<file path="config.mk">
export PLATFORM = asap7
export DESIGN_NAME = usb_rx_pkt_parse
export DESIGN_NICKNAME = d
export VERILOG_FILES = /design/src/rtl/usb_pkg.sv /design/src/rtl/usb_crc_strip.sv /design/src/rtl/usb_rx_pkt_parse.sv
export SDC_FILE = /design/constraint.sdc
export NUM_CORES = 1
export LEC_CHECK = 0
export BUFFER_PORTS_ARGS = -buffer_cell BUFx2_ASAP7_75t_R
export CORE_MARGIN = 1
export CORE_UTILIZATION = 58
export CORNER = WC
export DETAILED_ROUTE_END_ITERATION = 6
export GPL_TIMING_DRIVEN = 0
export HOLD_SLACK_MARGIN = 15.0
export PLACE_DENSITY = 0.83
export SYNTH_ARGS = -nofsm -noshare
export SYNTH_HDL_FRONTEND = slang
export SYNTH_SLANG_ARGS = --single-unit
</file>
<file path="constraint.sdc">
# times in ps, capacitances in fF
create_clock -name clk -period 640 [get_ports clk]
set_clock_uncertainty 15 [all_clocks]
set_input_delay 32 -clock clk [delete_from_list [all_inputs] [get_ports clk]]
set_output_delay 32 -clock clk [all_outputs]
set_load 0.5 [all_outputs]
</file>
<file path="src/rtl/usb_pkg.sv">
// Shared USB packet definitions: PID codes and the
// receive-parser state encoding.
package usb_pkg;

  localparam logic [3:0] PID_OUT   = 4'b0001;
  localparam logic [3:0] PID_IN    = 4'b1001;
  localparam logic [3:0] PID_SOF   = 4'b0101;
  localparam logic [3:0] PID_SETUP = 4'b1101;
  localparam logic [3:0] PID_DATA0 = 4'b0011;
  localparam logic [3:0] PID_DATA1 = 4'b1011;
  localparam logic [3:0] PID_ACK   = 4'b0010;
  localparam logic [3:0] PID_NAK   = 4'b1010;
  localparam logic [3:0] PID_STALL = 4'b1110;

  typedef enum logic [2:0] {
    ST_IDLE,
    ST_TOKEN,
    ST_DATA,
    ST_HSHK,
    ST_DISCARD
  } state_t;

  // Which parser state a freshly received PID leads to.
  function automatic state_t pid_class(input logic [3:0] pid);
    state_t s;
    case (pid)
      PID_OUT, PID_IN,
      PID_SETUP, PID_SOF:  s = ST_TOKEN;
      PID_DATA0, PID_DATA1: s = ST_DATA;
      PID_ACK, PID_NAK,
      PID_STALL:           s = ST_HSHK;
      default:             s = ST_DISCARD;
    endcase
    return s;
  endfunction

endpackage

</file>
<file path="src/rtl/usb_crc_strip.sv">
// Two-byte delay line that hides the trailing CRC16 of
// a data packet, with byte count and payload overflow.
module usb_crc_strip #(
  parameter int MAX_PAYLOAD = 64,
  parameter int CW = $clog2(MAX_PAYLOAD + 4)
) (
  input  logic          clk,
  input  logic          rst_n,
  input  logic          clr,
  input  logic          strobe,
  input  logic          pass,
  input  logic [7:0]    din,
  output logic [CW-1:0] cnt,
  output logic [CW-1:0] cnt_nxt,
  output logic          ovf_nxt,
  output logic [7:0]    dout,
  output logic          dout_valid
);

  localparam logic [CW-1:0] CNT_MAX = CW'(MAX_PAYLOAD + 3);
  localparam logic [CW-1:0] PAY_END = CW'(MAX_PAYLOAD + 2);
  localparam logic [CW-1:0] TWO     = CW'(2);

  logic [7:0] old_b;
  logic [7:0] new_b;
  logic       ovf;
  logic       emit;
  logic       keep;

  // A byte leaves the line only once two newer ones exist;
  // bytes past the payload limit are dropped as overflow.
  assign emit = strobe & pass & ~clr & (cnt >= TWO);
  assign keep = emit & (cnt < PAY_END);

  // Next count / overflow, also used at packet end.
  always_comb begin
    cnt_nxt = cnt;
    ovf_nxt = ovf;
    if (clr) begin
      cnt_nxt = '0;
      ovf_nxt = 1'b0;
    end else begin
      if (strobe && cnt != CNT_MAX)
        cnt_nxt = cnt + CW'(1);
      if (emit && !keep)
        ovf_nxt = 1'b1;
    end
  end

  // Delay line shift and registered byte output.
  always_ff @(posedge clk or negedge rst_n) begin
    if (!rst_n) begin
      cnt        <= '0;
      ovf        <= 1'b0;
      old_b      <= '0;
      new_b      <= '0;
      dout       <= '0;
      dout_valid <= 1'b0;
    end else begin
      cnt        <= cnt_nxt;
      ovf        <= ovf_nxt;
      dout_valid <= keep;
      if (keep)
        dout <= old_b;
      if (clr) begin
        old_b <= '0;
        new_b <= '0;
      end else if (strobe) begin
        old_b <= new_b;
        new_b <= din;
      end
    end
  end

endmodule

</file>
<file path="src/rtl/usb_rx_pkt_parse.sv">
// USB receive packet parser: tokens, SOF, handshakes
// and CRC-stripped data payload events.
module usb_rx_pkt_parse
  import usb_pkg::*;
#(
  parameter int MAX_PAYLOAD = 64
) (
  input  logic        clk,
  input  logic        rst_n,
  input  logic [6:0]  dev_addr,
  input  logic [3:0]  xpid,
  input  logic        xpacket,
  input  logic [7:0]  xdata,
  input  logic        xdatastrobe,
  input  logic        xcrc5_ok,
  input  logic        xcrc16_ok,
  output logic        tok_valid,
  output logic [3:0]  tok_pid,
  output logic [3:0]  tok_ep,
  output logic        tok_match,
  output logic        sof_valid,
  output logic [10:0] sof_frame,
  output logic        hs_valid,
  output logic [3:0]  hs_pid,
  output logic [7:0]  dout,
  output logic        dout_valid,
  output logic        data_pid1,
  output logic        data_end,
  output logic        data_ok,
  output logic        data_err
);

  localparam int CW = $clog2(MAX_PAYLOAD + 4);

  state_t        state;
  logic          xpacket_q;
  logic          armed;
  logic [3:0]    pid_r;
  logic [7:0]    byte0_r;
  logic [2:0]    byte1_r;
  logic          crc5_r;
  logic          crc16_r;
  logic [CW-1:0] cnt;
  logic [CW-1:0] cnt_nxt;
  logic          ovf_nxt;
  logic          start;
  logic          pkt_end;
  logic          crc5_e;
  logic          crc16_e;
  logic [7:0]    b0_e;
  logic [2:0]    b1_e;
  logic          tok_good;
  logic          hs_good;
  logic          data_good;

  // A packet already in flight when reset lifts is not
  // a start; wait for the bus to go idle first.
  assign start   = xpacket & ~xpacket_q & armed;
  assign pkt_end = ~xpacket & xpacket_q;

  // A byte arriving with the end still counts.
  assign crc5_e  = xdatastrobe ? xcrc5_ok  : crc5_r;
  assign crc16_e = xdatastrobe ? xcrc16_ok : crc16_r;
  assign b0_e = (xdatastrobe && cnt == CW'(0))
              ? xdata : byte0_r;
  assign b1_e = (xdatastrobe && cnt == CW'(1))
              ? xdata[2:0] : byte1_r;

  assign tok_good  = (cnt_nxt == CW'(2)) & crc5_e;
  assign hs_good   = (cnt_nxt == CW'(0));
  assign data_good = crc16_e & (cnt_nxt >= CW'(2))
                   & ~ovf_nxt;

  usb_crc_strip #(
    .MAX_PAYLOAD (MAX_PAYLOAD),
    .CW          (CW)
  ) u_strip (
    .clk        (clk),
    .rst_n      (rst_n),
    .clr        (start),
    .strobe     (xdatastrobe),
    .pass       (state == ST_DATA),
    .din        (xdata),
    .cnt        (cnt),
    .cnt_nxt    (cnt_nxt),
    .ovf_nxt    (ovf_nxt),
    .dout       (dout),
    .dout_valid (dout_valid)
  );

  // Packet FSM with registered event outputs.
  always_ff @(posedge clk or negedge rst_n) begin
    if (!rst_n) begin
      state     <= ST_IDLE;
      xpacket_q <= 1'b0;
      armed     <= 1'b0;
      pid_r     <= '0;
      byte0_r   <= '0;
      byte1_r   <= '0;
      crc5_r    <= 1'b0;
      crc16_r   <= 1'b0;
      tok_valid <= 1'b0;
      tok_pid   <= '0;
      tok_ep    <= '0;
      tok_match <= 1'b0;
      sof_valid <= 1'b0;
      sof_frame <= '0;
      hs_valid  <= 1'b0;
      hs_pid    <= '0;
      data_pid1 <= 1'b0;
      data_end  <= 1'b0;
      data_ok   <= 1'b0;
      data_err  <= 1'b0;
    end else begin
      xpacket_q <= xpacket;
      if (!xpacket)
        armed <= 1'b1;
      tok_valid <= 1'b0;
      sof_valid <= 1'b0;
      hs_valid  <= 1'b0;
      data_end  <= 1'b0;
      data_ok   <= 1'b0;
      data_err  <= 1'b0;
      if (xdatastrobe) begin
        crc5_r  <= xcrc5_ok;
        crc16_r <= xcrc16_ok;
        byte0_r <= b0_e;
        byte1_r <= b1_e;
      end
      unique case (1'b1)
        start: begin
          state <= pid_class(xpid);
          pid_r <= xpid;
          if (pid_class(xpid) == ST_DATA)
            data_pid1 <= xpid[3];
        end
        pkt_end: begin
          state <= ST_IDLE;
          case (state)
            ST_TOKEN: begin
              if (tok_good && pid_r == PID_SOF) begin
                sof_valid <= 1'b1;
                sof_frame <= {b1_e, b0_e};
              end else if (tok_good) begin
                tok_valid <= 1'b1;
                tok_pid   <= pid_r;
                tok_ep    <= {b1_e, b0_e[7]};
                tok_match <= (b0_e[6:0] == dev_addr);
              end
            end
            ST_HSHK: begin
              if (hs_good) begin
                hs_valid <= 1'b1;
                hs_pid   <= pid_r;
              end
            end
            ST_DATA: begin
              data_end <= 1'b1;
              data_ok  <= data_good;
              data_err <= ~data_good;
            end
            default: ;
          endcase
        end
        default: ;
      endcase
    end
  end

endmodule

</file>
<file path="asap7_excerpts/config.mk">
# Excerpt of asap7/config.mk
# A value set with ?= is a default, which the design's own settings replace.
export DONT_USE_CELLS          = *x1p*_ASAP7* *xp*_ASAP7*
export DONT_USE_CELLS          += SDF* ICG*
export MIN_ROUTING_LAYER       ?= M2
export MIN_CLK_ROUTING_LAYER   ?= M4
export MAX_ROUTING_LAYER       ?= M7
</file>
<file path="asap7_excerpts/tech.lef">
# Excerpt of asap7/lef/asap7_tech_1x_201209.lef
LAYER M1
  TYPE ROUTING ;
  DIRECTION VERTICAL ;
  PITCH 0.036 ;
  WIDTH 0.018 ;
END M1
LAYER M2
  TYPE ROUTING ;
  DIRECTION HORIZONTAL ;
  WIDTH 0.018 ;
  PITCH 0.045 0.036 ;
END M2
LAYER M3
  TYPE ROUTING ;
  DIRECTION VERTICAL ;
  PITCH 0.036 ;
  WIDTH 0.018 ;
END M3
LAYER M4
  TYPE ROUTING ;
  DIRECTION HORIZONTAL ;
  PITCH 0.048 ;
  WIDTH 0.024 ;
END M4
LAYER M5
  TYPE ROUTING ;
  DIRECTION VERTICAL ;
  PITCH 0.048 ;
  WIDTH 0.024 ;
END M5
LAYER M6
  TYPE ROUTING ;
  DIRECTION HORIZONTAL ;
  PITCH 0.064 ;
  WIDTH 0.032 ;
END M6
LAYER M7
  TYPE ROUTING ;
  DIRECTION VERTICAL ;
  PITCH 0.064 ;
  WIDTH 0.032 ;
  TYPE ROUTING ;
  DIRECTION VERTICAL ;
END M7
# Excerpt of asap7/lef/asap7sc7p5t_28_R_1x_220121a.lef
SITE asap7sc7p5t
  CLASS CORE ;
  SIZE 0.054 BY 0.270 ;
END asap7sc7p5t
</file>
<file path="asap7_excerpts/setRC.tcl">
# Excerpt of asap7/setRC.tcl
# Resistance in kohm and capacitance in fF, per um of wire. Final timing uses extracted values instead.
set_layer_rc -layer M2 -resistance 4.62311E-02 -capacitance 1.84542E-01
set_layer_rc -layer M3 -resistance 3.63251E-02 -capacitance 1.53955E-01
set_layer_rc -layer M4 -resistance 2.03083E-02 -capacitance 1.89434E-01
set_layer_rc -layer M5 -resistance 1.93005E-02 -capacitance 1.71593E-01
set_layer_rc -layer M6 -resistance 1.18619E-02 -capacitance 1.76146E-01
set_layer_rc -layer M7 -resistance 1.25311E-02 -capacitance 1.47030E-01
set_wire_rc -signal -resistance 3.23151E-02 -capacitance 1.73323E-01
set_wire_rc -clock -resistance 5.13971E-02 -capacitance 1.44549E-01
</file>
<file path="asap7_excerpts/cells.lib">
/* Excerpt of the cell library that the flow read, with its values unchanged. It holds, for a
   selection of cell families, the type with the most instances after synthesis of run 1. Some cells
   of the worst setup path after synthesis of run 1 are included. Some of that path's arcs have
   their delay table, with only the index points near the path's slews and loads. All files have the
   units and conditions of the first. Everything else is left out. */
/* asap7/lib/NLDM/asap7sc7p5t_AO_RVT_SS_nldm_211120.lib.gz */
library (asap7sc7p5t_AO_RVT_SS_nldm_211120) {
  delay_model : table_lookup;
  capacitive_load_unit (1,ff);
  leakage_power_unit : "1pW";
  time_unit : "1ps";
  voltage_unit : "1V";
  input_threshold_pct_fall : 50;
  input_threshold_pct_rise : 50;
  nom_temperature : 100;
  nom_voltage : 0.63;
  output_threshold_pct_fall : 50;
  output_threshold_pct_rise : 50;
  slew_lower_threshold_pct_fall : 10;
  slew_lower_threshold_pct_rise : 10;
  slew_upper_threshold_pct_fall : 90;
  slew_upper_threshold_pct_rise : 90;
  operating_conditions (PVT_0P63V_100C) {
    process : 1;
    temperature : 100;
    voltage : 0.63;
  }
  lu_table_template (delay_template_7x7_x1) {
    variable_1 : input_net_transition;
    variable_2 : total_output_net_capacitance;
  }
  cell (AO211x2_ASAP7_75t_R) {
    area : 0.23328;
    pin (Y) {
      direction : output;
      function : "(A1 * A2) + (B) + (C)";
      timing () {
        related_pin : "A2";
        timing_sense : positive_unate;
        timing_type : combinational;
        cell_rise (delay_template_7x7_x1) {
          index_1 ("5, 10, 20, 40, 80");
          index_2 ("1.44, 2.88, 5.76, 11.52");
          values ( \
            "38.1186, 44.2574, 54.8526, 74.139", \
            "39.3953, 45.5726, 56.1355, 75.4286", \
            "41.9347, 48.1378, 58.6712, 77.9808", \
            "47.1299, 53.3568, 63.8, 83.1844", \
            "56.5513, 62.8309, 73.4532, 92.7433" \
          );
        }
      }
    }
    pin (A1) {
      direction : input;
      capacitance : 0.843544;
    }
    pin (A2) {
      direction : input;
      capacitance : 0.793978;
    }
    pin (B) {
      direction : input;
      capacitance : 0.768002;
    }
    pin (C) {
      direction : input;
      capacitance : 0.807729;
    }
  }
  cell (AO21x1_ASAP7_75t_R) {
    area : 0.08748;
    leakage_power () {
      value : 1595.57;
    }
    pin (Y) {
      direction : output;
      function : "(A1 * A2) + (B)";
    }
    pin (A1) {
      direction : input;
      capacitance : 0.514506;
    }
    pin (A2) {
      direction : input;
      capacitance : 0.528252;
    }
    pin (B) {
      direction : input;
      capacitance : 0.529141;
    }
  }
}
/* asap7/lib/NLDM/asap7sc7p5t_INVBUF_RVT_SS_nldm_220122.lib.gz */
library (asap7sc7p5t_INVBUF_RVT_SS_nldm_211120) {
  lu_table_template (delay_template_7x7_x1) {
    variable_1 : input_net_transition;
    variable_2 : total_output_net_capacitance;
  }
  cell (BUFx6f_ASAP7_75t_R) {
    area : 0.1458;
    pin (Y) {
      direction : output;
      function : "A";
      timing () {
        related_pin : "A";
        timing_sense : positive_unate;
        timing_type : combinational;
        cell_rise (delay_template_7x7_x1) {
          index_1 ("20, 40");
          index_2 ("5.76, 11.52");
          values ( \
            "29.8465, 36.5101", \
            "36.4116, 43.1712" \
          );
        }
      }
    }
    pin (A) {
      direction : input;
      capacitance : 1.11924;
    }
  }
  cell (INVx1_ASAP7_75t_R) {
    area : 0.04374;
    leakage_power () {
      value : 707.158;
    }
    pin (Y) {
      direction : output;
      function : "!A";
    }
    pin (A) {
      direction : input;
      capacitance : 0.578766;
    }
  }
}
/* asap7/lib/NLDM/asap7sc7p5t_SEQ_RVT_SS_nldm_220123.lib */
library (asap7sc7p5t_SEQ_RVT_SS_nldm_220123) {
  lu_table_template (delay_template_7x7) {
    variable_1 : input_net_transition;
    variable_2 : total_output_net_capacitance;
  }
  cell (DFFASRHQNx1_ASAP7_75t_R) {
    area : 0.37908;
    leakage_power () {
      value : 4004.39;
    }
    pin (QN) {
      direction : output;
      function : "IQN";
      timing () {
        related_pin : "CLK";
        timing_sense : non_unate;
        timing_type : rising_edge;
        cell_rise (delay_template_7x7) {
          index_1 ("5, 10");
          index_2 ("2.88, 5.76");
          values ( \
            "97.0244, 119.339", \
            "98.8772, 121.191" \
          );
        }
      }
    }
    pin (CLK) {
      direction : input;
      capacitance : 0.433982;
    }
    pin (D) {
      direction : input;
      capacitance : 0.527811;
    }
    pin (RESETN) {
      direction : input;
      capacitance : 0.704025;
    }
    pin (SETN) {
      direction : input;
      capacitance : 1.02641;
    }
    ff (IQN,IQNN) {
      clear : "!SETN";
      clocked_on : "CLK";
      next_state : "!D";
      preset : "!RESETN";
    }
  }
}
/* asap7/lib/NLDM/asap7sc7p5t_SIMPLE_RVT_SS_nldm_211120.lib.gz */
library (asap7sc7p5t_SIMPLE_RVT_SS_nldm_211120) {
  lu_table_template (delay_template_7x7_x1) {
    variable_1 : input_net_transition;
    variable_2 : total_output_net_capacitance;
  }
  cell (AND5x2_ASAP7_75t_R) {
    area : 0.2916;
    pin (Y) {
      direction : output;
      function : "(A * B * C * D * E)";
      timing () {
        related_pin : "C";
        timing_sense : positive_unate;
        timing_type : combinational;
        cell_rise (delay_template_7x7_x1) {
          index_1 ("20, 40, 80");
          index_2 ("5.76, 11.52");
          values ( \
            "74.7982, 95.4919", \
            "79.0701, 99.7352", \
            "86.6662, 107.408" \
          );
        }
      }
    }
    pin (A) {
      direction : input;
      capacitance : 0.930814;
    }
    pin (B) {
      direction : input;
      capacitance : 0.885103;
    }
    pin (C) {
      direction : input;
      capacitance : 0.912315;
    }
    pin (D) {
      direction : input;
      capacitance : 0.881985;
    }
    pin (E) {
      direction : input;
      capacitance : 0.86807;
    }
  }
  cell (NAND2x1_ASAP7_75t_R) {
    area : 0.08748;
    leakage_power () {
      value : 1019.9;
    }
    pin (Y) {
      direction : output;
      function : "(!A) + (!B)";
    }
    pin (A) {
      direction : input;
      capacitance : 0.924899;
    }
    pin (B) {
      direction : input;
      capacitance : 0.924444;
    }
  }
}
</file>
# --- Cells and area after synthesis of run 1, for the excerpt's cell types ---
synth_cells_by_type:
  columns: ["lib_cell", "count", "area_um2"]
  rows:
  - ["DFFASRHQNx1", 86, 32.601]
  - ["INVx1", 77, 3.368]
  - ["AO21x1", 50, 4.374]
  - ["NAND2x1", 40, 3.499]
  - ["AND5x2", 2, 0.583]
  - ["AO211x2", 2, 0.467]
  - ["BUFx6f", 2, 0.292]
  - ["types not in the excerpt (27)", 184, 18.925]
  - ["total", 443, 64.108]

# --- Slew, load and delay along the worst setup path after synthesis of run 1 ---
# Ideal clock, no wire load.
synth_path_start:
  kind: "register to register"
  launch_clk_at_ps: 0.0
synth_path_arcs:
  columns: ["lib_cell", "pins", "edges", "in_slew_ps", "fanout", "load_fF", "arc_delay_ps"]
  rows:
  - ["DFFASRHQNx1", "CLK -> QN", "rise -> rise", 0.0, 6, 4.09, 104.5]
  - ["AND4x2", "B -> Y", "rise -> rise", 78.4, 1, 1.12, 65.5]
  - ["BUFx6f", "A -> Y", "rise -> rise", 25.1, 9, 7.98, 34.1]
  - ["AO211x2", "A2 -> Y", "rise -> rise", 25.2, 1, 0.79, 40.5]
  - ["AO211x2", "A2 -> Y", "rise -> rise", 17.3, 5, 3.87, 51.1]
  - ["AND5x2", "C -> Y", "rise -> rise", 37.3, 3, 2.04, 65.1]
  - ["BUFx3", "A -> Y", "rise -> rise", 31.1, 10, 5.28, 40.2]
  - ["AO21x1", "A2 -> Y", "rise -> rise", 31.4, 1, 0.53, 31.0]
  - ["OA21x2", "B -> Y", "rise -> rise", 15.5, 1, 0.53, 30.5]
synth_capture:
  arrival_ps: 462.5
  required_ps: 591.0
  path_slack_ps: 128.5

==> flow_metrics.tcl, run 1 <==
set metrics [dict create \
    grt_max_degree 42 \
    yosysSeqAreaShare_pct 50.85 \
    cts_buffer_depth 2 \
    drt_iter0_drc 113 \
    setup_slack_ps 78.36 \
    relSlewSlack_pct 54.55 \
    slew_viol_final 0 \
    grt_pass1_vias 4372 \
    fmax_ghz 1.781 \
    ys_ff_latch 86 \
    grt_pass1_wl_um 1998 \
    cp_max_fo 10 \
    hp-class "input port to flop" \
    ir_worst_vdd_mv 1.988 \
    yosysTopAreaCell "DFFASRHQNx1" \
    cts_resized 0 \
    finalSetupTns_ps 0 \
    rows 38 \
    critPathKind "flop to flop" \
    core_area_um2 107.5 \
    netlist_area_um2 64.11 \
    die_y_um 12.51 \
    pwr-share-seq_pct 42.5 \
    layout_min_cycle_time_ps 561.6 \
    crit_chain "AND4x2 -> BUFx6f -> BUFx12f -> AOI211x1 -> OR3x1 -> OA211x2 -> NAND2x1 -> OA21x2" \
    fin_nets 682 \
    stdcell_area_um2 80.69 \
    dieArea_um2 156.6 \
    min_period_over_period_pct 87.76 \
    diodes 0 \
    drv_cap 0 \
    intPower_uw 222.2 \
    cp_data_arrival_time_ps 621 \
    io_pins 65 \
    comb_power_share_pct 36.8 \
    switching_share_pct 32.10 \
    worst_pin_slew_ps 145.4 \
    cp_slowest_cell "DFFASRHQNx1" \
    fp.dieW_um 12.51 \
    cts.clk_slew.worst_paths_ps 60 \
    setup_viol 0 \
    clock_sinks 86 \
    routabilityCongestion 0.5346 \
    ys_warn_count 1 \
    post-route-drc-count 0 \
    cp-end-kind "flop" \
    numCtsBuffers 9 \
    synth.distinct_cells 34 \
    totalWireLength_um 1208 \
    clkPwrFrac_pct 20.7 \
    netlist.area_leader.share_pct 50.85 \
    wire_per_inst_um 1.637 \
    cts-root-buf "BUFx2" \
    placed_cell_area_um2 75.38 \
    place_ws_ps 96.57 \
    hold_viol 0 \
    cp-start-kind "flop" \
    cts_tree "done" \
    required_ps 699 \
    hpwl_um 881.7 \
    htree_levels 3 \
    syn_to_final_growth_pct 25.86 \
    synth.area.top_cells "DFFASRHQNx1 (51%), AO21x1 (6.8%), NAND2x1 (5.5%)" \
    firstDrtPassIters 3 \
    p_per_area_nw_per_um2 4071 \
    leakagePower_nw 808.6 \
    rsz0062_at_grt "no" \
    worstSkewPairLatency_ps 100 \
    vias_per_cell 6.355 \
    syn_inst 443 \
    p_switching_uw 105.4 \
    final_core_util_pct 75.07 \
    drive_gt1_share_pct 40.18 \
    slowest_delay_ps 130 \
    drtAntennaViolNets 0 \
    dr_total_vias 4690 \
    portBuffers 64 \
    postSynthAreaPerCell_um2 0.1447 \
    gr-total-overflow 0 \
    cts_setup_buffers 0 \
    grt.total_usage_pct 9.926 \
    status "finished clean" \
    start_util_pct 59.64 \
]
-- power by group through the flow --
| stage | clock, mW | sequential (mW) | combinational [mW] |
|---|---|---|---|
| 6_report | 0.0681 | 0.140 | 0.121 |
| 5_1_grt | 0.0727 | 0.141 | 0.127 |
| 4_1_cts | 0.0686 | 0.140 | 0.120 |
| 3_5_place_dp | 0 | 0.143 | 0.115 |
| 3_3_place_gp | 0 | 0.142 | 0.112 |
| 2_1_floorplan | 0 | 0.141 | 0.0881 |
-- cell usage after synthesis --
master	n
AND2x2	11
AND2x4	1
AND3x1	11
AND4x1	4
AND4x2	4
AND5x1	2
AND5x2	2
AO211x2	2
AO21x1	50
AOI211x1	3
AOI21x1	4
AOI22x1	1
BUFx12f	1
BUFx2	29
BUFx3	8
BUFx4f	2
BUFx6f	2
DFFASRHQNx1	86
INVx1	77
NAND2x1	40
NAND3x1	5
NOR2x1	11
NOR3x1	1
OA211x2	23
OA21x2	34
OA31x2	1
OAI21x1	2
OR2x2	4
OR2x4	1
OR3x1	10
OR4x1	3
OR4x2	1
TIEHIx1	1
XNOR2x2	6
-- placed cells by master (no fill, tap or decap), drive strengths merged, types with 6 or more instances in the layout --
cell | Yosys | routed
XNOR2 | 6 | 6
AND2 | 12 | 12
TIEHI | 1 | 86
INV | 77 | 79
NOR2 | 11 | 11
OA21 | 34 | 34
AND3 | 11 | 11
BUF | 42 | 174
AND4 | 8 | 8
NAND2 | 40 | 40
DFFASRHQN | 86 | 86
OR3 | 10 | 10
OA211 | 23 | 23
AO21 | 50 | 50
-- per-layer routing --
layer / part of all wire [%] / vias to the layer above / GRT usage, % / routed length (µm)
M7: 0 / - / 0 / 0
M4: 12 / 52 / 2.656 / 146
M2: 34 / 2539 / 22.59 / 410
M1: - / 1767 / - / -
M3: 50 / 332 / 20.22 / 604
M5: 3.8 / 0 / 3.446 / 46
M6: 0 / 0 / 0 / 0
-- cell families after synthesis --
logic type,count (synthesis),synth area share [%]
AOI/OAI and AO/OA,120,19.63
buffers and inverters,119,10.87
other,1,0.06823
xor gates and xnor gates,6,1.501
DFF,86,50.85
and+or+nand+nor,111,17.08
-- critical path: cells and delay by family (launching register included) --
kind	cells	cell delay [ps]
AND/OR/NAND/NOR	3	171
buffers and inverters	2	68
AO/OA/AOI/OAI	3	149
flip-flops	1	130
-- worst paths after layout --
check                                     from                to  slack (ps)  cells after the start
worst max register to register  u_strip.cnt[4]         hs_pid[3]          78                      8
min in group asynchronous                rst_n          hs_valid          28                      6
max in group asynchronous                rst_n  u_strip.new_b[6]         470                      7
worst max-delay path            u_strip.cnt[4]         hs_pid[3]          78                      8
worst min register to register     u_strip.ovf       u_strip.ovf          66                      1
worst min-delay path                  xdata[2]        byte0_r[2]          23                      5
-- cell type report --
type                    instances  area [µm²]
clock buffers                  14       1.356
clock inverters                 2      0.1604
well taps                      76       2.216
fillers                       535       26.80
plain buffers                  42       3.601
tie cells                      86       3.762
multi-input cells             237       24.49
flip-flops and latches         86       32.60
inverters                      77       3.368
repair buffers                118       9.127
-- stage by stage --
stage / std cells / hold WS, ps / total power [mW]
floorplan: 528 / -11.25 / 0.2293
global placement: 668 / 34.78 / 0.2543
detailed placement: 670 / 23.37 / 0.2573
CTS: 734 / 16.48 / 0.3285
global route: 738 / 16.39 / 0.3407
finish: 738 / 23.41 / 0.3284
-- repair_timing --
item / CTS / global route
setup endpoints to repair: 0 / 0
endpoints found under the hold margin: 135 / 4
hold buffers: 48 / 4
-- state kept, by name, summed over array words and instances, names as in the netlist, 7 cells and up --
| name | count |
|---|---|
| u_strip.new_b | 8 |
| sof_frame | 11 |
| byte0_r | 8 |
| u_strip.old_b | 8 |
| u_strip.dout | 8 |
| u_strip.cnt | 7 |
Power figures use the tool's default switching activity.
==> run 2: changes to the inputs <==
CORE_ASPECT_RATIO = 2   (was not set)
CORE_UTILIZATION = 60   (was 58)
CTS_BUF_LIST = BUFx4_ASAP7_75t_R BUFx8_ASAP7_75t_R   (was not set)
PLACE_DENSITY = 0.86   (was 0.83)
==> run 2 against run 1 <==
Effect of this change:
- clock power grew 8.7%
- global-route usage shrank 0.11 points
- via count shrank 4.8%
- critical path depth is the same
- largest power group unchanged
==> flow_metrics.tcl, run 2 (synthesis gave the netlist of run 1 again) <==
set metrics [dict create \
    cts_tree "done" \
    hpwl_um 924.4 \
    diodes 0 \
    layout_common_cells "BUFx2 (134), DFFASRHQNx1 (86), TIEHIx1 (86)" \
    drv_cap 0 \
    cp_slowest_cell "DFFASRHQNx1" \
    r2r_slack_ps 86 \
    cp-end-kind "flop" \
    timing.rr.end "sof_frame[1]" \
    numCtsBuffers 9 \
    totalWireLength_um 1216 \
    multi_input_area_um2 24.49 \
    cp-start-kind "flop" \
    layout_min_cycle_time_ps 553.6 \
    cpMostUsedCell "AO211x2" \
    start_util_pct 61.91 \
    worstSkewPairLatency_ps 94 \
    grt.total_usage_pct 9.816 \
    nFillCells 516 \
    wire_per_inst_um 1.604 \
    largest_register_ffs 11 \
    fp.dieW_um 9.309 \
    grt_pass1_vias 4384 \
    holdCritStartpoint "xdata[6]" \
    dieArea_um2 154.7 \
    cts_buffer_depth 2 \
    fin_nets 672 \
    required_ps 689 \
    dr_total_vias 4466 \
    rows 53 \
    io_pins 65 \
    rsz0062_at_grt "no" \
    hold_depth 5 \
    vias_per_cell 5.892 \
    fmax_ghz 1.806 \
    min_to "byte0_r[6]" \
    firstDrtPassIters 4 \
    finalSetupTns_ps 0 \
    cp_data_arrival_time_ps 603 \
    slowest_delay_ps 123 \
    leakagePower_nw 800.1 \
    p_per_area_nw_per_um2 4114 \
    htree_levels 3 \
    ff2ff_path_depth 8 \
    cts.clk_slew.worst_paths_ps 39 \
    place_ws_ps 96.38 \
    largest-register "sof_frame" \
    routabilityCongestion 0.5699 \
    worst_pin_slew_ps 147.0 \
    cts_setup_buffers 0 \
    ir_worst_vdd_mv 1.380 \
    drtAntennaViolNets 0 \
    slew_viol_final 0 \
    core_area_um2 103.5 \
    setup_viol 0 \
    drt_iter0_drc 76 \
    grt_max_degree 40 \
    setup_slack_ps 86.39 \
    status "finished clean" \
    ff_latch_area_um2 32.60 \
    hp-class "input port to flop" \
    crit_chain "AND4x2 -> BUFx6f -> AO211x2 -> AO211x2 -> AND5x2 -> BUFx3 -> AO21x1 -> OA21x2" \
    cts-root-buf "BUFx4" \
    drive_gt1_share_pct 39.26 \
    gr-total-overflow 0 \
    syn_to_final_growth_pct 26.34 \
    clock_sinks 86 \
    stdcell_area_um2 80.99 \
    relSlewSlack_pct 54.06 \
    grt_pass1_wl_um 1976 \
    min_period_over_period_pct 86.50 \
    portBuffers 64 \
    die_y_um 16.62 \
    critPathKind "flop to flop" \
    placed_cell_area_um2 76.25 \
    cp_max_fo 10 \
    layout.cells.most_common "BUFx2" \
    hold_viol 0 \
    post-route-drc-count 0 \
    rr_startpoint "u_strip.cnt[4]" \
]
## run 2: repair_timing
| action | 4_1_cts | 5_1_grt |
|---|---|---|
| gates resized for setup | 0 | 0 |
| hold buffers | 41 | 1 |
| endpoints found under the hold margin | 95 | 1 |
## run 2: stage by stage
step / power (mW) / instances / util [%] / hold WS, ps
6_report: 0.3332 / 758 / 78.22 / 20.35
5_1_grt: 0.3436 / 758 / 78.22 / 16.65
4_1_cts: 0.3335 / 757 / 78.15 / 15.97
3_5_place_dp: 0.2575 / 700 / 73.64 / 35.99
3_3_place_gp: 0.2542 / 698 / 72.99 / 34.87
2_1_floorplan: 0.2293 / 528 / - / -11.25
## run 2: cell type report
cell class | instances | area share [%]
plain buffers | 42 | 4.446
clock buffers | 12 | 1.602
clock inverters | 4 | 0.4680
inverters | 77 | 4.158
multi-input cells | 237 | 30.24
flip-flops and latches | 86 | 40.25
well taps | 106 | 3.816
tie cells | 86 | 4.644
repair buffers | 108 | 10.37
## run 2: worst max-delay path, delay by kind of cell (launching register included)
family / cells / cell delay (ps)
flip-flops: 1 / 123
buffers and inverters: 2 / 82
AO/OA/AOI/OAI: 4 / 164
AND/OR/NAND/NOR: 2 / 137
## run 2: how the worst max path moves through the flow
stage | startpoint | end | slack [ps]
after CTS | u_strip.cnt[4] | sof_frame[1] | 88
after floorplan | u_strip.cnt[4] | sof_frame[8] | 128
after global placement | u_strip.cnt[4] | u_strip.dout[0] | 105
after detailed placement | u_strip.cnt[4] | sof_frame[5] | 96
final | u_strip.cnt[4] | sof_frame[1] | 86
after global routing | u_strip.cnt[4] | hs_pid[3] | 74
## run 2: metal layers
| layer | global-route usage (%) | routed length (µm) |
|---|---|---|
| M4 | 2.773 | 112 |
| M7 | 0 | 0 |
| M3 | 23.33 | 709 |
| M2 | 18.00 | 357 |
| M5 | 3.181 | 37 |
| M6 | 0 | 0 |
## run 2: where the power goes
group / switching, mW / internal (mW) / total [mW]
registers: 0.0116 / 0.128 / 0.140
clock network: 0.0428 / 0.0312 / 0.0740
logic: 0.0535 / 0.0653 / 0.119
total: 0.108 / 0.224 / 0.333
